This design was run with a modified .lib file in place of the original IHP SG13G2 PDK's. Gate delays, capacitances and power were changed (see the excerpt below), so these are not the results of the original IHP SG13G2. The PDK's .lef, .gds and wire RC files are unchanged.

[src/rtl/scan_pkg.sv]
// Shared types and sizes for the 4-channel analog mux scan controller.
package scan_pkg;

  localparam int unsigned NUM_CH  = 4;
  localparam int unsigned SEL_W   = 2;
  localparam int unsigned DWELL_W = 8;

  typedef enum logic [1:0] {
    IDLE   = 2'd0,
    SETTLE = 2'd1,
    SAMPLE = 2'd2,
    HOLD   = 2'd3
  } scan_state_e;

endpackage

[src/rtl/scan_dwell_cnt.sv]
// Per-channel settle counter: load, decrement toward zero, registered zero flag.
module scan_dwell_cnt
  import scan_pkg::*;
(
  input  logic               clk,
  input  logic               rst_n,
  input  logic               load_i,
  input  logic [DWELL_W-1:0] load_val_i,
  input  logic               dec_en_i,
  output logic               zero_o
);

  logic [DWELL_W-1:0] cnt_q, cnt_d;
  logic               zero_q;

  // Load wins over decrement; the count saturates at zero.
  always_comb begin
    cnt_d = cnt_q;
    if (load_i) begin
      cnt_d = load_val_i;
    end else if (dec_en_i && (cnt_q != '0)) begin
      cnt_d = cnt_q - DWELL_W'(1);
    end
  end

  always_ff @(posedge clk or negedge rst_n) begin
    if (!rst_n) begin
      cnt_q  <= '0;
      zero_q <= 1'b1;
    end else begin
      cnt_q  <= cnt_d;
      zero_q <= (cnt_d == '0);
    end
  end

  assign zero_o = zero_q;

endmodule

[src/rtl/chan_scan_ctrl.sv]
// Scans 4 mux channels (settle DWELL cycles, then sample) and hands the frame off.
// Optional even-parity output is built only when CHAN_SCAN_PARITY_EN is defined.
module chan_scan_ctrl
  import scan_pkg::*;
#(
  parameter int unsigned DWELL = 4,
  parameter int unsigned CONT  = 0
) (
  input  logic              clk,
  input  logic              rst_n,
  input  logic              start,
  output logic              sel_a,
  output logic              sel_b,
  output logic              mux_en,
  input  logic              mux_y,
  output logic [NUM_CH-1:0] frame,
  output logic              frame_valid,
  input  logic              frame_ready,
  output logic              frame_par,
  output logic              busy
);

  localparam logic [DWELL_W-1:0] DWELL_LOAD = DWELL_W'(DWELL - 1);
  localparam logic [SEL_W-1:0]   LAST_CH    = SEL_W'(NUM_CH - 1);

  scan_state_e       state_q, state_d;
  logic [SEL_W-1:0]  ch_q, ch_d;
  logic [NUM_CH-1:0] frame_q, frame_d;
  logic              mux_en_q, mux_en_d;
  logic              busy_q, busy_d;
  logic              valid_q, valid_d;
  logic              cnt_load, cnt_dec, cnt_zero;

  scan_dwell_cnt u_dwell (
    .clk        (clk),
    .rst_n      (rst_n),
    .load_i     (cnt_load),
    .load_val_i (DWELL_LOAD),
    .dec_en_i   (cnt_dec),
    .zero_o     (cnt_zero)
  );

  always_ff @(posedge clk or negedge rst_n) begin
    if (!rst_n) begin
      state_q  <= IDLE;
      ch_q     <= '0;
      frame_q  <= '0;
      mux_en_q <= 1'b0;
      busy_q   <= 1'b0;
      valid_q  <= 1'b0;
    end else begin
      state_q  <= state_d;
      ch_q     <= ch_d;
      frame_q  <= frame_d;
      mux_en_q <= mux_en_d;
      busy_q   <= busy_d;
      valid_q  <= valid_d;
    end
  end

  // Next state, channel and sample capture.
  always_comb begin
    state_d  = state_q;
    ch_d     = ch_q;
    frame_d  = frame_q;
    cnt_load = 1'b0;
    cnt_dec  = 1'b0;
    unique case (state_q)
      IDLE: begin
        if (start) begin
          state_d  = SETTLE;
          ch_d     = '0;
          cnt_load = 1'b1;
        end
      end
      SETTLE: begin
        if (cnt_zero) state_d = SAMPLE;
        else          cnt_dec = 1'b1;
      end
      SAMPLE: begin
        frame_d[ch_q] = mux_y;
        if (ch_q == LAST_CH) begin
          state_d = HOLD;
        end else begin
          state_d  = SETTLE;
          ch_d     = ch_q + SEL_W'(1);
          cnt_load = 1'b1;
        end
      end
      HOLD: begin
        if (frame_ready) begin
          if ((CONT != 0) || start) begin
            state_d  = SETTLE;
            ch_d     = '0;
            cnt_load = 1'b1;
          end else begin
            state_d = IDLE;
          end
        end
      end
      default: state_d = IDLE;
    endcase
  end

  // Outputs are registered from the next state so they line up with it.
  always_comb begin
    mux_en_d = (state_d == SETTLE) || (state_d == SAMPLE);
    busy_d   = (state_d != IDLE);
    valid_d  = (state_d == HOLD);
  end

`ifdef CHAN_SCAN_PARITY_EN
  logic par_q;

  always_ff @(posedge clk or negedge rst_n) begin
    if (!rst_n) par_q <= 1'b0;
    else        par_q <= ^frame_d;
  end

  assign frame_par = par_q;
`else
  assign frame_par = 1'b0;
`endif

  assign sel_a       = ch_q[1];
  assign sel_b       = ch_q[0];
  assign mux_en      = mux_en_q;
  assign busy        = busy_q;
  assign frame_valid = valid_q;
  assign frame       = frame_q;

endmodule

[config.mk]
export PLATFORM = ihp-sg13g2
export DESIGN_NAME = chan_scan_ctrl
export DESIGN_NICKNAME = d
export VERILOG_FILES = /design/src/rtl/scan_pkg.sv /design/src/rtl/scan_dwell_cnt.sv /design/src/rtl/chan_scan_ctrl.sv
export SDC_FILE = /design/constraint.sdc
export NUM_CORES = 1
export LEC_CHECK = 0
export ABC_AREA = 1
export BUFFER_PORTS_ARGS = -buffer_cell sg13g2_buf_2
export CAP_MARGIN = 5
export CORE_AREA = 22 22 85 88
export DETAILED_ROUTE_END_ITERATION = 6
export DIE_AREA = 0 0 107 110
export LIB_FILES = /design/modified/sg13g2_stdcell_typ_1p20V_25C.lib
export MAX_ROUTING_LAYER = Metal4
export PLACE_DENSITY = 0.72
export SETUP_SLACK_MARGIN = 0.4
export SLEW_MARGIN = 20
export SYNTH_ARGS = -nofsm -noshare
export SYNTH_HDL_FRONTEND = slang
export SYNTH_SLANG_ARGS = --single-unit
[constraint.sdc]
create_clock -name clk -period 0.9 [get_ports clk]
set_input_delay 0.09 -clock clk [delete_from_list [all_inputs] [get_ports clk]]
set_output_delay 0.09 -clock clk [all_outputs]
set_load 0.02 [all_outputs]
[ihp-sg13g2_excerpts/config.mk]
# Some lines of ihp-sg13g2/config.mk
# The design's config.mk overrides what is set with ?=.
export DONT_USE_CELLS += \
sg13g2_lgcp_1 \
sg13g2_sighold \
sg13g2_slgcp_1 \
sg13g2_dfrbp_2
export IO_PLACER_V ?= Metal2
export IO_PLACER_H ?= Metal3
export CORE_MARGIN ?= 17.5
export PLACE_DENSITY ?= 0.65
export MIN_ROUTING_LAYER    ?= Metal2
export MAX_ROUTING_LAYER    ?= Metal5
[ihp-sg13g2_excerpts/tech.lef]
# Some lines of ihp-sg13g2/lef/sg13g2_tech.lef
LAYER Metal1
  TYPE ROUTING ;
  DIRECTION HORIZONTAL ;
  PITCH 0.42 ;
  WIDTH 0.16 ;
END Metal1
LAYER Metal2
  TYPE ROUTING ;
  DIRECTION VERTICAL ;
  PITCH 0.48 ;
  WIDTH 0.20 ;
END Metal2
LAYER Metal3
  TYPE ROUTING ;
  DIRECTION HORIZONTAL ;
  PITCH 0.42 ;
  WIDTH 0.20 ;
END Metal3
LAYER Metal4
  TYPE ROUTING ;
  DIRECTION VERTICAL ;
  PITCH 0.48 ;
  WIDTH 0.20 ;
END Metal4
LAYER Metal5
  TYPE ROUTING ;
  DIRECTION HORIZONTAL ;
  PITCH 0.42 ;
  WIDTH 0.20 ;
END Metal5
# Some lines of ihp-sg13g2/lef/sg13g2_stdcell.lef
SITE CoreSite
  CLASS CORE ;
  SIZE 0.48 BY 3.78 ;
END CoreSite
[ihp-sg13g2_excerpts/setRC.tcl]
# Some lines of ihp-sg13g2/setRC.tcl
# kohm/um and pF/um, for estimates until the routed wires are extracted.
set_layer_rc -layer Metal2 -resistance 2.53519E-03 -capacitance 1.69121E-04
set_layer_rc -layer Metal3 -resistance 1.54329E-03 -capacitance 1.82832E-04
set_layer_rc -layer Metal4 -resistance 6.31424E-04 -capacitance 1.66454E-04
set_layer_rc -layer Metal5 -resistance 6.84051E-04 -capacitance 8.57431E-05
set_wire_rc -signal -resistance 2.07259E-03 -capacitance 1.73072E-04
set_wire_rc -clock -resistance 2.48603E-03 -capacitance 1.44812E-04
[ihp-sg13g2_excerpts/modified/cells.lib]
/* modified .lib (not the original values) */
/* An excerpt, not the whole library; the values are the modified ones that the flow read. It holds,
   for a selection of cell families, the type with the most total area after synthesis of the first
   run. Some cells of the worst setup path after synthesis of the first run are included. Delay
   tables are given for some arcs of that path, cut to the rows and columns near its slews and
   loads. Further tables are examples, with their first few index points only. Everything else is
   left out. */
/* /design/modified/sg13g2_stdcell_typ_1p20V_25C.lib (modified) */
library (sg13g2_stdcell_typ_1p20V_25C) {
  delay_model : table_lookup;
  capacitive_load_unit (1,pf);
  leakage_power_unit : "1pW";
  time_unit : "1ns";
  voltage_unit : "1V";
  input_threshold_pct_fall : 50;
  input_threshold_pct_rise : 50;
  nom_voltage : 1.2;
  output_threshold_pct_fall : 50;
  output_threshold_pct_rise : 50;
  slew_lower_threshold_pct_fall : 20;
  slew_lower_threshold_pct_rise : 20;
  slew_upper_threshold_pct_fall : 80;
  slew_upper_threshold_pct_rise : 80;
  power_lut_template (POWER_7x7ds1) {
    variable_1 : input_transition_time;
    variable_2 : total_output_net_capacitance;
  }
  lu_table_template (TIMING_DELAY_7x7ds1) {
    variable_1 : input_net_transition;
    variable_2 : total_output_net_capacitance;
  }
  power_lut_template (passive_POWER_7x1ds1) {
    variable_1 : input_transition_time;
  }
  cell (sg13g2_a21oi_1) {
    area : 9.072;
    cell_leakage_power : 85.8578;
    pin (Y) {
      direction : "output";
      function : "!((A1*A2)+B1)";
      timing () {
        related_pin : "A1";
        timing_sense : negative_unate;
        timing_type : combinational;
        cell_rise (TIMING_DELAY_7x7ds1) {
          index_1 ("0.0186, 0.0966");
          index_2 ("0.001, 0.0234, 0.039");
          values ( \
            "0.0544158, 0.207295, 0.311734", \
            "0.0842714, 0.244948, 0.349878" \
          );
        }
      }
    }
    pin (A1) {
      direction : "input";
      capacitance : 0.00304406;
    }
    pin (A2) {
      direction : "input";
      capacitance : 0.00307998;
    }
    pin (B1) {
      direction : "input";
      capacitance : 0.00290707;
    }
  }
  cell (sg13g2_and2_1) {
    area : 9.072;
    cell_leakage_power : 82.566;
    pin (X) {
      direction : "output";
      function : "(A*B)";
      timing () {
        related_pin : "A";
        timing_sense : positive_unate;
        timing_type : combinational;
        cell_rise (TIMING_DELAY_7x7ds1) {
          index_1 ("0.0186, 0.0966");
          index_2 ("0.001, 0.0234");
          values ( \
            "0.0596677, 0.121574", \
            "0.0886385, 0.151421" \
          );
        }
      }
    }
    pin (A) {
      direction : "input";
      capacitance : 0.00244086;
    }
    pin (B) {
      direction : "input";
      capacitance : 0.00243468;
    }
  }
  cell (sg13g2_buf_1) {
    area : 7.2576;
    cell_leakage_power : 102.595;
    pin (X) {
      direction : "output";
      function : "A";
      timing () {
        related_pin : "A";
        timing_sense : positive_unate;
        timing_type : combinational;
        cell_rise (TIMING_DELAY_7x7ds1) {
          index_1 ("0.0186, 0.0966, 0.174");
          index_2 ("0.001, 0.0234");
          values ( \
            "0.0452278, 0.104937", \
            "0.0755066, 0.135797", \
            "0.0944471, 0.155409" \
          );
        }
      }
    }
    pin (A) {
      direction : "input";
      capacitance : 0.00230866;
    }
  }
  cell (sg13g2_dfrbpq_1) {
    area : 48.9888;
    cell_leakage_power : 551.357;
    pin (Q) {
      direction : "output";
      function : "IQ";
      timing () {
        related_pin : "CLK";
        timing_sense : non_unate;
        timing_type : rising_edge;
        cell_fall (TIMING_DELAY_7x7ds1) {
          index_1 ("0.0186, 0.0966");
          index_2 ("0.001, 0.0234");
          values ( \
            "0.109542, 0.148474", \
            "0.136245, 0.175266" \
          );
        }
      }
    }
    pin (CLK) {
      direction : "input";
      capacitance : 0.00326822;
      internal_power () {
        rise_power (passive_POWER_7x1ds1) {
          index_1 ("0.0186, 0.0966, 0.174");
          values ( \
            "0.0125934, 0.012153, 0.0121831" \
          );
        }
      }
    }
    pin (D) {
      direction : "input";
      capacitance : 0.00167515;
    }
    pin (RESET_B) {
      direction : "input";
      capacitance : 0.00600226;
    }
    ff (IQ,IQN) {
      clear : "RESET_B'";
      clocked_on : "CLK";
      next_state : "D";
    }
  }
  cell (sg13g2_inv_1) {
    area : 5.4432;
    cell_leakage_power : 51.6626;
    pin (Y) {
      direction : "output";
      function : "!(A)";
      internal_power () {
        related_pin : "A";
        rise_power (POWER_7x7ds1) {
          index_1 ("0.0186, 0.0966");
          index_2 ("0.001, 0.0234, 0.039");
          values ( \
            "0.00153355, 0.00197206, 0.00196603", \
            "0.0015331, 0.00172796, 0.00180539" \
          );
        }
      }
    }
    pin (A) {
      direction : "input";
      capacitance : 0.00346961;
    }
  }
  cell (sg13g2_inv_4) {
    area : 10.8864;
    pin (Y) {
      direction : "output";
      function : "!(A)";
      timing () {
        related_pin : "A";
        timing_sense : negative_unate;
        timing_type : combinational;
        cell_rise (TIMING_DELAY_7x7ds1) {
          index_1 ("0.0186, 0.0966");
          index_2 ("0.001, 0.0936");
          values ( \
            "0.0163758, 0.0827214", \
            "0.0304447, 0.124288" \
          );
        }
      }
    }
    pin (A) {
      direction : "input";
      capacitance : 0.0135775;
    }
  }
  cell (sg13g2_nand2_1) {
    area : 7.2576;
    cell_leakage_power : 52.8096;
    pin (Y) {
      direction : "output";
      function : "!(A*B)";
    }
    pin (A) {
      direction : "input";
      capacitance : 0.00346312;
    }
    pin (B) {
      direction : "input";
      capacitance : 0.00357374;
    }
  }
  cell (sg13g2_nand3_1) {
    area : 9.072;
    pin (Y) {
      direction : "output";
      function : "!(A*B*C)";
      timing () {
        related_pin : "A";
        timing_sense : negative_unate;
        timing_type : combinational;
        cell_fall (TIMING_DELAY_7x7ds1) {
          index_1 ("0.0186, 0.0966, 0.174");
          index_2 ("0.0234, 0.039, 0.0648");
          values ( \
            "0.219896, 0.333433, 0.520834", \
            "0.264839, 0.379022, 0.566869", \
            "0.307841, 0.424284, 0.612483" \
          );
        }
      }
    }
    pin (A) {
      direction : "input";
      capacitance : 0.00345572;
    }
    pin (B) {
      direction : "input";
      capacitance : 0.00361139;
    }
    pin (C) {
      direction : "input";
      capacitance : 0.003575;
    }
  }
  cell (sg13g2_nor2_1) {
    area : 7.2576;
    cell_leakage_power : 78.7773;
    pin (Y) {
      direction : "output";
      function : "!(A+B)";
      internal_power () {
        related_pin : "B";
        rise_power (POWER_7x7ds1) {
          index_1 ("0.0186, 0.0966");
          index_2 ("0.001, 0.0234, 0.039");
          values ( \
            "0.00203968, 0.00242118, 0.00242347", \
            "0.00196351, 0.00218989, 0.00222233" \
          );
        }
      }
    }
    pin (A) {
      direction : "input";
      capacitance : 0.00398329;
    }
    pin (B) {
      direction : "input";
      capacitance : 0.00382397;
    }
  }
  cell (sg13g2_nor2b_2) {
    area : 12.7008;
    pin (Y) {
      direction : "output";
      function : "!(A+!B_N)";
      timing () {
        related_pin : "B_N";
        timing_sense : positive_unate;
        timing_type : combinational;
        cell_rise (TIMING_DELAY_7x7ds1) {
          index_1 ("0.0186, 0.0966");
          index_2 ("0.001, 0.0468");
          values ( \
            "0.0573468, 0.156207", \
            "0.0851063, 0.184053" \
          );
        }
      }
    }
    pin (A) {
      direction : "input";
      capacitance : 0.00742986;
    }
    pin (B_N) {
      direction : "input";
      capacitance : 0.00351142;
    }
  }
  cell (sg13g2_o21ai_1) {
    area : 9.072;
    cell_leakage_power : 101.312;
    pin (Y) {
      direction : "output";
      function : "!((A1+A2)*B1)";
      timing () {
        related_pin : "A2";
        timing_sense : negative_unate;
        timing_type : combinational;
        cell_rise (TIMING_DELAY_7x7ds1) {
          index_1 ("0.0186, 0.0966");
          index_2 ("0.001, 0.0234, 0.039");
          values ( \
            "0.0403538, 0.149291, 0.223378", \
            "0.0606492, 0.173874, 0.248204" \
          );
        }
      }
    }
    pin (A1) {
      direction : "input";
      capacitance : 0.00350641;
    }
    pin (A2) {
      direction : "input";
      capacitance : 0.00347422;
    }
    pin (B1) {
      direction : "input";
      capacitance : 0.00333802;
    }
  }
  cell (sg13g2_or2_1) {
    area : 9.072;
    cell_leakage_power : 74.6817;
    pin (X) {
      direction : "output";
      function : "(A+B)";
      timing () {
        related_pin : "A";
        timing_sense : positive_unate;
        timing_type : combinational;
        cell_rise (TIMING_DELAY_7x7ds1) {
          index_1 ("0.0186, 0.0966, 0.174");
          index_2 ("0.001, 0.0234, 0.039");
          values ( \
            "0.055803, 0.121118, 0.164116", \
            "0.0925951, 0.158428, 0.201479", \
            "0.116322, 0.183015, 0.226026" \
          );
        }
      }
    }
    pin (A) {
      direction : "input";
      capacitance : 0.00266625;
    }
    pin (B) {
      direction : "input";
      capacitance : 0.00248089;
    }
  }
  cell (sg13g2_tielo) {
    area : 7.2576;
    cell_leakage_power : 33.5518;
    pin (L_LO) {
      direction : "output";
      function : "0";
    }
  }
}
Results with the modified .lib:
After elaboration in Yosys (flattened, before gate mapping):

Index checks and enable logic that the tools add are counted.

* flip-flop bits (word level): 20
* latch bits: 0
* RAM bits: 0
* ROM bits: 0
* input port bits: 5
* output and inout bits: 10
* word-level logic and storage cells: 51
* memories: 0

* add/subtract/negate cells: 2
* $mul: 0
* div/mod/pow operators: 0
* $lt $le $gt $ge: 2
* eq/ne operators: 9
* shift operators: 0
* mux-type cells: 21
* bitwise logic cells: 0
* reduce and logical (&&, ||, !) cells: 9

Operator list (count)
* 8-bit two-way mux: 2
* 2-bit two-way mux: 7
* 2-bit == test (second input constant): 5
* 8-bit logical NOT: 1
* 2-bit case mux with 4 select lines: 1
* 8-bit nonzero test: 1
* 8-bit by 1-bit subtractor with 8-bit output (second input constant): 1
* 1-bit two-way mux: 7
* 2-bit case mux with 3 select lines: 1
* 4-bit bitwise mux: 1
* 2-bit by 1-bit == test with 1-bit output (second input constant): 2
* 2-bit inequality test (second input constant): 2
* 2-bit by 3-bit < comparator with 1-bit output (second input constant): 1
* 1-bit case mux with 3 select lines: 1
* 3-bit AND reduction: 1
* 3-bit nonzero test: 1
* 2-bit by 1-bit adder with 2-bit output (second input constant): 1
* 1-bit demux with 2-bit select: 1
* 2-bit by 1-bit greater-or-equal comparator with 1-bit output (second input constant): 1
* 1-bit logical AND: 2
* 2-bit logical NOT: 1
* 2-bit nonzero test: 1
* 1-bit logical OR: 1

Logic depth before layout (Yosys ltp):

Gate-level depths: netlist of the first run.

* depth in word-level cells: 6
* gate-level depth with buffers: 11
* depth with buffers taken out: 11

Hierarchy:

A second synthesis of the first run with hierarchy kept.

* cells, all modules: 129
* area, all modules: 1874.3 µm²

By module, submodules not included
* scan_dwell_cnt: times used 1, cells each 73, area each 970.7 µm², sequential area each 440.9 µm²
* chan_scan_ctrl: times used 1, cells each 56, area each 903.6 µm², sequential area each 538.9 µm²

Least setup slack after synthesis of the first run:

Ideal clock, no wire load.

* path type: register to register
* from: register state_q[1]
* to: register u_dwell.zero_q (netlist: u_dwell.zero_o)
* setup time: 0.085 ns
* arrival time: 0.894 ns
* required time: 0.815 ns
* setup slack: -0.079 ns
* cell stages (with the launch flop): 10
* buffers on the path: 0
* clock period less this slack: 0.979 ns
* cells stage by stage: dfrbpq_1 inv_4 nand3_1 nor4_2 inv_2 nor2_2 nor2b_1 o21ai_1 nor2b_2 nand2_2

* longest elaborated chain between the ends: 6
* elaborated cells between the ends (all ways): 10
* classes of those cells: 3 x eq/ne; 4 x mux; 3 x reduce/logical

RTL lines
* from (decl): line chan_scan_ctrl.sv:26 `scan_state_e state_q, state_d;`
* from (signal assigned): line chan_scan_ctrl.sv:52 `state_q <= state_d;`
* 2-bit by 1-bit == test with 1-bit output: line chan_scan_ctrl.sv:68 `unique case (state_q)`
* 1-bit two-way mux: line chan_scan_ctrl.sv:68
* 1-bit logical AND: line scan_dwell_cnt.sv:21 `end else if (dec_en_i && (cnt_q != '0)) begin`
* 8-bit two-way mux: line scan_dwell_cnt.sv:21
* 8-bit two-way mux *: line scan_dwell_cnt.sv:19 `if (load_i) begin`
* 8-bit logical NOT *: line scan_dwell_cnt.sv:32 `zero_q <= (cnt_d == '0);`
* to (signal assigned): line scan_dwell_cnt.sv:32
* to (decl): line scan_dwell_cnt.sv:14 `logic zero_q;`

Every way passes the cells marked *; elsewhere a longest branch is shown, timed or not.
A chain may end at the register's enable or synchronous reset.

Worst setup path after layout of the first run:

* from: register u_dwell.zero_q (netlist: u_dwell.zero_o)
* to: register u_dwell.zero_q (netlist: u_dwell.zero_o)

* longest elaborated chain between the ends: 6

RTL lines
* 1-bit two-way mux: line chan_scan_ctrl.sv:77 `if (cnt_zero) state_d = SAMPLE;`
* 1-bit two-way mux: line chan_scan_ctrl.sv:68
* 1-bit logical AND: line scan_dwell_cnt.sv:21
* 8-bit two-way mux: line scan_dwell_cnt.sv:21
* 8-bit two-way mux: line scan_dwell_cnt.sv:19
* named net u_dwell.cnt_d[2]: line scan_dwell_cnt.sv:13 `logic [DWELL_W-1:0] cnt_q, cnt_d;`
* 8-bit logical NOT: line scan_dwell_cnt.sv:32

The timed path passes the listed nets, and every way through them passes these cells.

The excerpt's cells in the synthesized netlist of the first run:

Cells by type
* dfrbpq_1: count 20, total area 979.8 µm²
* nor2_1: count 22, total area 159.7 µm²
* inv_1: count 25, total area 136.1 µm²
* o21ai_1: count 13, total area 117.9 µm²
* a21oi_1: count 5, total area 45.4 µm²
* nand2_1: count 6, total area 43.5 µm²
* nand3_1: count 3, total area 27.2 µm²
* nor2b_2: count 1, total area 12.7 µm²
* inv_4: count 1, total area 10.9 µm²
* and2_1: count 1, total area 9.1 µm²
* or2_1: count 1, total area 9.1 µm²
* buf_1: count 1, total area 7.3 µm²
* tielo: count 1, total area 7.3 µm²
* types not in the excerpt (8): count 24, total area 235.9 µm²
* total: count 124, total area 1801.7 µm²

Cell delays on the worst setup path before layout of the first run:

Ideal clock, no wire load.

* path type: register to register
* launch clock arrival: 0.0000 ns

Arc by arc
* dfrbpq_1: timing arc CLK -> Q, edge in and out rise -> fall, input transition 0.0000 ns, fanout 3, load capacitance 0.0208 pF, cell delay 0.1375 ns, arrival at the output 0.1375 ns
* inv_4: timing arc A -> Y, edge in and out fall -> rise, input transition 0.0505 ns, fanout 3, load capacitance 0.0112 pF, cell delay 0.0306 ns, arrival at the output 0.1682 ns
* nand3_1: timing arc A -> Y, edge in and out rise -> fall, input transition 0.0243 ns, fanout 6, load capacitance 0.0255 pF, cell delay 0.2386 ns, arrival at the output 0.4067 ns
* nor4_2: timing arc D -> Y, edge in and out fall -> rise, input transition 0.2780 ns, fanout 3, load capacitance 0.0149 pF, cell delay 0.1570 ns, arrival at the output 0.5637 ns
* inv_2: timing arc A -> Y, edge in and out rise -> fall, input transition 0.1550 ns, fanout 2, load capacitance 0.0109 pF, cell delay 0.0616 ns, arrival at the output 0.6252 ns
* nor2_2: timing arc B -> Y, edge in and out fall -> rise, input transition 0.0440 ns, fanout 2, load capacitance 0.0076 pF, cell delay 0.0432 ns, arrival at the output 0.6684 ns
* nor2b_1: timing arc A -> Y, edge in and out rise -> fall, input transition 0.0390 ns, fanout 1, load capacitance 0.0033 pF, cell delay 0.0244 ns, arrival at the output 0.6928 ns
* o21ai_1: timing arc A2 -> Y, edge in and out fall -> rise, input transition 0.0182 ns, fanout 2, load capacitance 0.0071 pF, cell delay 0.0699 ns, arrival at the output 0.7627 ns
* nor2b_2: timing arc B_N -> Y, edge in and out rise -> rise, input transition 0.0736 ns, fanout 1, load capacitance 0.0068 pF, cell delay 0.0895 ns, arrival at the output 0.8522 ns
* nand2_2: timing arc A -> Y, edge in and out rise -> fall, input transition 0.0372 ns, fanout 1, load capacitance 0.0017 pF, cell delay 0.0419 ns, arrival at the output 0.8941 ns

* arrival time: 0.8941 ns
* required time: 0.8146 ns
* setup slack: -0.0795 ns

Results with the modified .lib:
==> summary.md, run 1 <==
| Metric | Value |
|---|---|
| Die Width | `107 µm` |
| Fraction of the yosys area taken by sequential cells | `54.38%` |
| Final Setup Violations | `3` |
| Worst Reg-to-Reg Cells | `9` |
| Reg-to-reg critical path endpoint | `u_dwell.zero_o` |
| Via density per instance | `5.273` |
| Synthesis warning total | `1` |
| Source of the critical timing path | `u_dwell.zero_o` |
| Total CTS buffers | `5` |
| Post-Synthesis Net Count | `129` |
| Hold buffer count at cts | `0` |
| WL/cell | `20.78 µm` |
| Minimum hold slack | `104.4 ps` |
| Category of the worst setup path capture point | `register` |
| Setup Crit Path Kind | `reg2reg` |
| Final antenna-violating net count | `0` |
| GRT busiest layer | `Metal2` |
| Antenna fix cells | `0` |
| Power per unit of standard cell area | `1646 nW/µm²` |
| Final count of hold timing violations | `0` |
| Max-capacitance violation count | `0` |
| Detail Placement HPWL | `2.494 mm` |
| Metal4 track utilization from global routing | `0.3676%` |
| Number of buffers between clock root and the deepest sink | `2` |
| Fraction of final layout cells sized beyond drive strength 1 | `45.88%` |
| Yosys reg bits | `20` |
| First-pass DRT Iterations | `4` |
| Wire length of the first global-routing pass | `5.817 mm` |
| Critical Path Start Type | `register` |
| Largest fanout on the critical path | `4` |
| Master cell of the clock root buffer | `buf_2` |
| Core outline area | `4041 µm²` |
| Metal2 Track Usage GR | `12.25%` |
| Highest-count cells in the layout ignoring fill and taps | `37 x buf_1, 20 x buf_2, 18 x inv_1` |
| Routability cong. | `0.5698` |
| Average instance area after synthesis | `14.53 µm²` |
| Initial detailed-routing violation count | `67` |
| Post-synthesis cell type count | `21` |
| Fraction of Metal3 tracks used by global routing | `6.369%` |
| Critical-path top delay cell | `dfrbpq_2` |
| Vias | `1023` |
| Total DRC errors in the routed layout | `0` |
| Clock latency of the later-clocked register in the worst-skew pair | `180 ps` |
| Placed Instance Area | `2110 µm²` |
| Data required time at the worst endpoint | `1010 ps` |
| CTS tree | `built` |
| Final core utilization | `68.34%` |
| Setup slack of the most critical reg-to-reg path | `-40 ps` |
| Slew at the pin closest to its max-slew limit | `158.8 ps` |
| Overall die height | `110 µm` |
| Number of antenna violations at the first check in global routing | `0` |
| Capture point of the worst path | `u_dwell.zero_o` |
| Number of rows created at floorplan | `17` |
| Port buffer count | `13` |
| Global-route total usage across every layer | `6.334%` |
| Minimum setup slack in the final design | `-41.34 ps` |
| Final count of pins violating max slew | `0` |
| Cell-by-cell listing of the critical path | `nand3_1 -> buf_4 -> buf_1 -> o21ai_1 -> nor2b_2 -> nor2_2 -> nor3_1 -> nor2b_1 -> nand2_2` |
| Clock transition time at the flip-flop clock pins of the worst setup and hold paths | `70 ps` |
| RSZ-0062 raised after global routing | `yes` |
| Failing checks | `negative setup slack` |
| Number of sinks on the clock net | `20` |
| Period minus WS final | `941.3 ps` |
| Max Clk Rate | `1062 MHz` |
| Final worst path period share | `104.6%` |
| Worst-case headroom to the max-slew limit | `93.66%` |
| Most common cell after layout, fill and taps aside | `buf_1` |
| Top-level I/O count | `15` |
| N_taps | `0` |
| Overall overflow remaining after global route | `0` |
| Die ar. | `11770 µm²` |
| Starting Density | `44.59%` |
| Maximum level of the CTS H-tree | `2` |
| Total Wirelength | `4.032 mm` |
| Run status | `finished with violations` |
| Number of instances in the synthesized netlist | `124` |
| Synth-to-layout area growth | `53.27%` |
| Share of the synthesized area in the top cell type | `54.38%` |
| Net count reported at finish | `198` |
| Leakage power of the design | `74.97 nW` |
| Via count of the first global-routing pass | `946` |
| Largest net degree at the start of global routing | `9` |
| Min-Delay Path Class | `in2reg` |
| Dominant cells by area after synthesis | `dfrbpq_1 54%, nor2_1 8.9%, inv_1 7.6%` |
| Cell area after synthesis | `1802 µm²` |
| Dominant cell type by area after synthesis | `dfrbpq_1` |
| Reg-to-reg startpoint | `u_dwell.zero_o` |
| Maximum ir drop on the vdd rail | `0.01032 V` |
| Data arrival time at the worst-slack endpoint | `1050 ps` |
| CP peak stage delay | `150 ps` |
| Largest clock skew in the final design | `11.22 ps` |
| Overall Power | `0.004547 W` |
| Pins over their fanout limit | `0` |
| Final cell area excluding filler cells | `2762 µm²` |
==> per-layer routing <==
layer	part of all wire, %	vias to the layer above	wire [µm]
Metal4	4.8	0	192
Metal3	35	32	1404
Metal2	60	450	2435
Metal5	0	-	0
Metal1	-	541	-
==> cell type report <==
class,count,area [µm²]
fillers,191,1279
flip-flops and latches,20,1005
multi-input cells,75,794.7
repair buffers,63,716.7
inverters,27,170.6
clock buffers,8,67.13
tie cells,1,7.258
==> registers in the layout, summed over array words and instances (netlist names) <==
| name | count |
|---|---|
| u_dwell.cnt_q | 8 |
| mux_en | 1 |
| ch_q | 2 |
| frame_valid | 1 |
| u_dwell.zero_o | 1 |
| state_q | 2 |
| busy | 1 |
| frame | 4 |
==> cells in the mapped netlist <==
library cell	n
a21oi_1	5
and2_1	1
buf_1	1
dfrbpq_1	20
inv_1	25
inv_2	1
inv_4	1
nand2_1	6
nand2_2	1
nand2b_1	1
nand3_1	3
nor2_1	22
nor2_2	1
nor2b_1	8
nor2b_2	1
nor3_1	9
nor4_1	2
nor4_2	1
o21ai_1	13
or2_1	1
tielo	1
==> report_power, final <==
group	switching, W	total (W)	internal (W)
registers	0.000126	0.00192	0.00179
clock network	0.000214	0.000458	0.000243
logic	0.000826	0.00217	0.00134
total	0.00117	0.00455	0.00338
==> stage by stage <==
stage / instances / setup slack (ps) / TNS (ps)
after floorplan: 124 / -62.01 / -62.01
after global placement: 159 / -16.84 / -16.84
after detailed placement: 159 / -29.95 / -29.95
after CTS: 184 / -14.64 / -14.64
after global routing: 194 / -96.81 / -265.9
final: 194 / -41.34 / -50.15
==> cells by family after synthesis <==
family                 share of synthesized area (%)
and+or+nand+nor                                27.19
buffers and inverters                          8.963
DFF                                            54.38
AOI/OAI and AO/OA                              9.063
other                                         0.4028
==> repair_timing <==
action	4_1_cts	5_1_grt
setup endpoints to repair	26	29
setup buffers	17	10
resized for setup	53	19
pin swaps	11	9
==> worst min-delay path by stage <==
| stage | startpoint | slack [ps] | cells past startpoint | endpoint |
|---|---|---|---|---|
| final | mux_y | 100 | 3 | frame[3] |
| after global routing | rst_n | 90 | 1 | ch_q[0] |
| after CTS | mux_y | 100 | 3 | frame[3] |
| after detailed placement | frame[0] | 220 | 2 | frame[0] |
| after global placement | frame[3] | 220 | 2 | frame[3] |
| after floorplan | rst_n | 160 | 0 | busy |
==> critical path: cells and delay by family, from the launching register on <==
kind	cells	cell delay (ps)
flip-flops	1	150
AND/OR/NAND/NOR	6	470
buffers and inverters	2	170
AO/OA/AOI/OAI	1	80
Power figures use the tool's default switching activity.
==> run 2, diff against run 1 <==
CTS_CLUSTER_DIAMETER = 120   (was unset)
REMOVE_ABC_BUFFERS = 1   (was unset)
Results with the modified .lib:
==> run 2 against run 1 <==
Net effect: the run still ends with negative setup slack unresolved; via count decreased by 0.39%; total power rose by 0.82%; sequential share of layout area fell by 0.34 points; design area is 0.33% lower; sequential power barely moved; sequential cell count did not move; worst setup slack improved by 5.1 ps; register-to-register slack about the same; combinational power rose by 6%.
==> summary.md, run 2 (synthesis results as in run 1) <==
| Metric | Value |
|---|---|
| Core outline area | `4041 µm²` |
| Final count of pins violating max slew | `0` |
| Hold path startpoint | `mux_y` |
| Final Setup Violations | `2` |
| Most common cell after layout, fill and taps aside | `buf_1` |
| Final cell area excluding filler cells | `2752 µm²` |
| Failing checks | `negative setup slack` |
| Largest clock skew in the final design | `10.03 ps` |
| Net count reported at finish | `197` |
| Source of the critical timing path | `state_q[1]` |
| Top-level I/O count | `15` |
| Vias | `1019` |
| Total Wirelength | `4.067 mm` |
| CTS tree | `built` |
| Proportion of power drawn by combinational gates | `50.4%` |
| Synth-to-layout area growth | `52.77%` |
| Initial detailed-routing violation count | `50` |
| N_taps | `0` |
| Starting Density | `44.59%` |
| Data arrival time at the worst-slack endpoint | `1030 ps` |
| Maximum ir drop on the vdd rail | `0.007538 V` |
| Port buffer count | `13` |
| Period minus WS final | `936.3 ps` |
| Slew at the pin closest to its max-slew limit | `145.5 ps` |
| Number of antenna violations at the first check in global routing | `0` |
| Reg-to-reg startpoint | `state_q[1]` |
| Placed Instance Area | `2112 µm²` |
| Pre-CTS setup slack | `-30.32 ps` |
| Largest Register | `u_dwell.cnt_q` |
| Die Width | `107 µm` |
| Clock latency of the later-clocked register in the worst-skew pair | `180 ps` |
| Category of the worst setup path capture point | `register` |
| Master cell of the clock root buffer | `buf_2` |
| Die ar. | `11770 µm²` |
| Total length of routed Metal3 wires | `1.501 mm` |
| Total DRC errors in the routed layout | `0` |
| Via density per instance | `5.363` |
| Clock transition time at the flip-flop clock pins of the worst setup and hold paths | `60 ps` |
| P_int | `0.003397 W` |
| Via count of the first global-routing pass | `926` |
| Antenna fix cells | `0` |
| Setup Crit Path Kind | `reg2reg` |
| # fillers | `190` |
| Routability cong. | `0.5699` |
| Largest fanout on the critical path | `6` |
| Number of buffers between clock root and the deepest sink | `2` |
| WL/cell | `21.41 µm` |
| Overall Power | `0.004584 W` |
| Min-Delay Path Class | `in2reg` |
| First-pass DRT Iterations | `4` |
| Number of rows created at floorplan | `17` |
| Detail Placement HPWL | `2.496 mm` |
| Net load switching power | `0.001186 W` |
| Final count of hold timing violations | `0` |
| Data required time at the worst endpoint | `990 ps` |
| Part of the power in registers | `41.4%` |
| Wire length of the first global-routing pass | `5.680 mm` |
| Total routed wire length on the Metal2 layer | `2.494 mm` |
| Largest net degree at the start of global routing | `9` |
| Overall overflow remaining after global route | `0` |
| Power per unit of standard cell area | `1665 nW/µm²` |
| Final worst path period share | `104.0%` |
| Share of total power consumed by net switching | `25.88%` |
| Pins over their fanout limit | `0` |
| Max Clk Rate | `1068 MHz` |
| Metal4 wire length | `70 µm` |
| Overall die height | `110 µm` |
| Fraction of final layout cells sized beyond drive strength 1 | `44.74%` |
| Flip-flop count of the largest register, all copies and words added | `8` |
| Highest-count cells in the layout ignoring fill and taps | `33 x buf_1, 19 x buf_2, 18 x inv_1` |
| Worst-case headroom to the max-slew limit | `94.20%` |
| Leakage power of the design | `76.42 nW` |
| Critical Path Start Type | `register` |
| Final total negative setup slack | `-48.98 ps` |
| Final antenna-violating net count | `0` |
| Minimum hold slack | `122.6 ps` |
| Total CTS buffers | `5` |
| Number of sinks on the clock net | `20` |
| Run status | `finished with violations` |
| Max-capacitance violation count | `0` |
| Maximum level of the CTS H-tree | `2` |
| Clock group share of total power | `8.2%` |
| Global-route total usage across every layer | `6.297%` |
| Minimum setup slack in the final design | `-36.27 ps` |
| RSZ-0062 raised after global routing | `yes` |
==> run 2: cell type report <==
class / count / area, µm² / area share [%]
inverter: 27 / 174.2 / 6.328
timing repair buffer: 62 / 723.9 / 26.30
sequential: 20 / 992.5 / 36.06
multi-input combinational: 75 / 809.2 / 29.40
tie: 1 / 7.258 / 0.2637
clock buffer: 5 / 45.36 / 1.648
==> run 2: worst paths after layout <==
kind,slack [ps],cells past startpoint,endpoint
worst max-delay path,-40,10,u_dwell.zero_o
min in group asynchronous,130,1,frame[2]
worst min-delay path,120,3,frame[3]
worst max register to register,-40,10,u_dwell.zero_o
worst min register to register,270,2,u_dwell.cnt_q[7]
max in group asynchronous,580,2,state_q[0]
==> run 2: power by group through the flow <==
stage	Clock [W]	Sequential, W	Combinational, W
finish	0.000377	0.00190	0.00231
global route	0.000415	0.00191	0.00244
CTS	0.000380	0.00187	0.00195
detailed placement	0	0.00185	0.00119
floorplan	0	0.00194	0.000542
global placement	0	0.00184	0.00117
==> run 2: per-layer routing <==
layer	up-vias	global-route usage [%]	part of all wire, %
Metal5	-	-	0
Metal2	464	12.79	61
Metal1	538	-	-
Metal4	0	0	1.7
Metal3	17	6.146	37
==> run 2: metrics by stage <==
stage | cells | util, %
2_1_floorplan | 123 | -
5_1_grt | 190 | 68.12
3_3_place_gp | 162 | 52.27
3_5_place_dp | 162 | 52.27
6_report | 190 | 68.12
4_1_cts | 179 | 63.40
==> run 2: timing repair <==
action / CTS / global route
setup endpoints to repair: 26 / 28
pin swaps: 5 / 7
setup buffers: 12 / 11
gates resized for setup: 50 / 23
hold buffers: 0 / 0
==> run 2: critical path, stage by stage, from the launching register on <==
cell and delay [ps]:
dfrbpq_2 150, inv_4 30, nand3_1 80, buf_4 100
buf_1 80, inv_4 30, o21ai_1 60, and2_1 90
nor3_2 80, nor2b_2 90, nand2_2 60
==> run 3, diff against run 2 <==
==> constraint.sdc (replaced) <==
create_clock -name clk -period 0.9 [get_ports clk]
set_input_delay 0.18 -clock clk [delete_from_list [all_inputs] [get_ports clk]]
set_output_delay 0.18 -clock clk [all_outputs]
set_load 0.02 [all_outputs]
Results with the modified .lib:
==> run 3 against run 2 <==
Net effect: the flow still finishes with violations (negative setup slack); design area rose by 3.0%; clock-buffer cell count did not move; non-clock buffer count rose by 2; hold slack improved by 30 ps; largest cell class unchanged.
==> summary.md, run 3 (synthesis results as in run 1) <==
| Metric | Value |
|---|---|
| Synth-to-layout area growth | `57.40%` |
| Total routed wire length on the Metal2 layer | `2.500 mm` |
| Fraction of final layout cells sized beyond drive strength 1 | `47.40%` |
| Number of buffers between clock root and the deepest sink | `2` |
| Number of rows created at floorplan | `17` |
| Run status | `finished with violations` |
| Global-route total usage across every layer | `6.496%` |
| Largest fanout on the critical path | `3` |
| Final antenna-violating net count | `0` |
| Wire length of the first global-routing pass | `5.961 mm` |
| Pins over their fanout limit | `0` |
| Total CTS buffers | `5` |
| Via density per instance | `5.547` |
| Total DRC errors in the routed layout | `0` |
| Category of the worst setup path capture point | `register` |
| Maximum level of the CTS H-tree | `2` |
| Total length of routed Metal3 wires | `1.633 mm` |
| Overall Power | `0.004599 W` |
| Die Width | `107 µm` |
| Antenna fix cells | `0` |
| Maximum ir drop on the vdd rail | `0.01666 V` |
| Starting Density | `44.59%` |
| WL/cell | `22.72 µm` |
| Via count of the first global-routing pass | `1010` |
| Top-level I/O count | `15` |
| Data arrival time at the worst-slack endpoint | `1070 ps` |
| N_taps | `0` |
| Routability cong. | `0.5707` |
| Setup Crit Path Kind | `reg2reg` |
| Total Wirelength | `4.363 mm` |
| Min-Delay Path Class | `in2async` |
| Final total negative setup slack | `-236.7 ps` |
| Placed Instance Area | `2116 µm²` |
| CTS tree | `built` |
| Final core utilization | `70.18%` |
| Most common cell after layout, fill and taps aside | `buf_1` |
| Hold buffer count at cts | `0` |
| Worst-case headroom to the max-slew limit | `91.93%` |
| Power per unit of standard cell area | `1622 nW/µm²` |
| Initial detailed-routing violation count | `47` |
| Final count of hold timing violations | `0` |
| Largest clock skew in the final design | `6.752 ps` |
| Net count reported at finish | `199` |
| Core outline area | `4041 µm²` |
| Slew at the pin closest to its max-slew limit | `202.4 ps` |
| Clock transition time at the flip-flop clock pins of the worst setup and hold paths | `60 ps` |
| Clock latency of the later-clocked register in the worst-skew pair | `180 ps` |
| Largest Register | `u_dwell.cnt_q` |
| Final Setup Violations | `10` |
| Metal4 wire length | `230 µm` |
| Critical Path Start Type | `register` |
| First-pass DRT Iterations | `4` |
| Vias | `1065` |
| Master cell of the clock root buffer | `buf_2` |
| Number of antenna violations at the first check in global routing | `0` |
| Port buffer count | `13` |
| Overall overflow remaining after global route | `0` |
| # fillers | `175` |
| Final count of pins violating max slew | `0` |
| Largest net degree at the start of global routing | `8` |
| Period minus WS final | `985.7 ps` |
| Max Clk Rate | `1015 MHz` |
| RSZ-0062 raised after global routing | `yes` |
| Minimum hold slack | `152.2 ps` |
| Flip-flop count of the largest register, all copies and words added | `8` |
| Final cell area excluding filler cells | `2836 µm²` |
| Failing checks | `negative setup slack` |
| Highest-count cells in the layout ignoring fill and taps | `32 x buf_1, 19 x buf_2, 16 x inv_1` |
| Final worst path period share | `109.5%` |
| Max-capacitance violation count | `0` |
| Leakage power of the design | `76.50 nW` |
| Overall die height | `110 µm` |
| Minimum setup slack in the final design | `-85.65 ps` |
| Data required time at the worst endpoint | `980 ps` |
| Die ar. | `11770 µm²` |
| Number of sinks on the clock net | `20` |
| Detail Placement HPWL | `2.593 mm` |
[run 3: worst paths after layout]
check / endpoint / start / slack, ps / cells after the start
max in group asynchronous: busy / rst_n / 510 / 2
worst max-delay path: frame[0] / state_q[1] / -90 / 11
worst max register to register: frame[0] / state_q[1] / -90 / 11
worst min-delay path: u_dwell.cnt_q[4] / rst_n / 150 / 1
worst min register to register: u_dwell.cnt_q[7] / u_dwell.cnt_q[7] / 250 / 2
min in group clk: frame[3] / mux_y / 230 / 3
[run 3: repair_timing]
action	in CTS	in global routing
gates resized for setup	42	41
pin swaps	4	10
endpoints found under the setup margin	29	29
setup buffers	13	11
[run 3: layout make-up]
cell class | instances | area (µm²) | area share (%)
multi-input cells | 75 | 791.1 | 27.90
inverters | 27 | 181.4 | 6.398
repair buffers | 64 | 809.2 | 28.53
tie cells | 1 | 7.258 | 0.2559
clock buffers | 5 | 45.36 | 1.599
flip-flops and latches | 20 | 1002 | 35.32
[run 3: power breakdown]
part / switching, W / internal [W]
clock: 0.000212 / 0.000183
sequential: 0.000128 / 0.00178
combinational: 0.000852 / 0.00144
[run 3: metal layers]
layer	part of all wire [%]	GRT usage [%]	up-vias
Metal1	-	-	543
Metal3	37	6.561	44
Metal5	0	-	-
Metal4	5.3	0.2859	0
Metal2	57	12.62	478
[run 3: metrics by stage]
stage / setup slack (ps) / cells
after floorplan: -79.46 / 123
after global placement: -52.37 / 163
after detailed placement: -73.08 / 163
after CTS: -22.92 / 181
after global routing: -129.6 / 192
final: -85.65 / 192
[run 3: worst max-delay path, stage by stage (launching register included)]
cell      delay [ps]
dfrbpq_2         160
buf_8             70
buf_8             60
nand2_2           90
buf_8             90
buf_16            70
buf_8             60
nor2_2            50
inv_2             50
nor2_2            80
nor2_2            40
a21oi_2           70
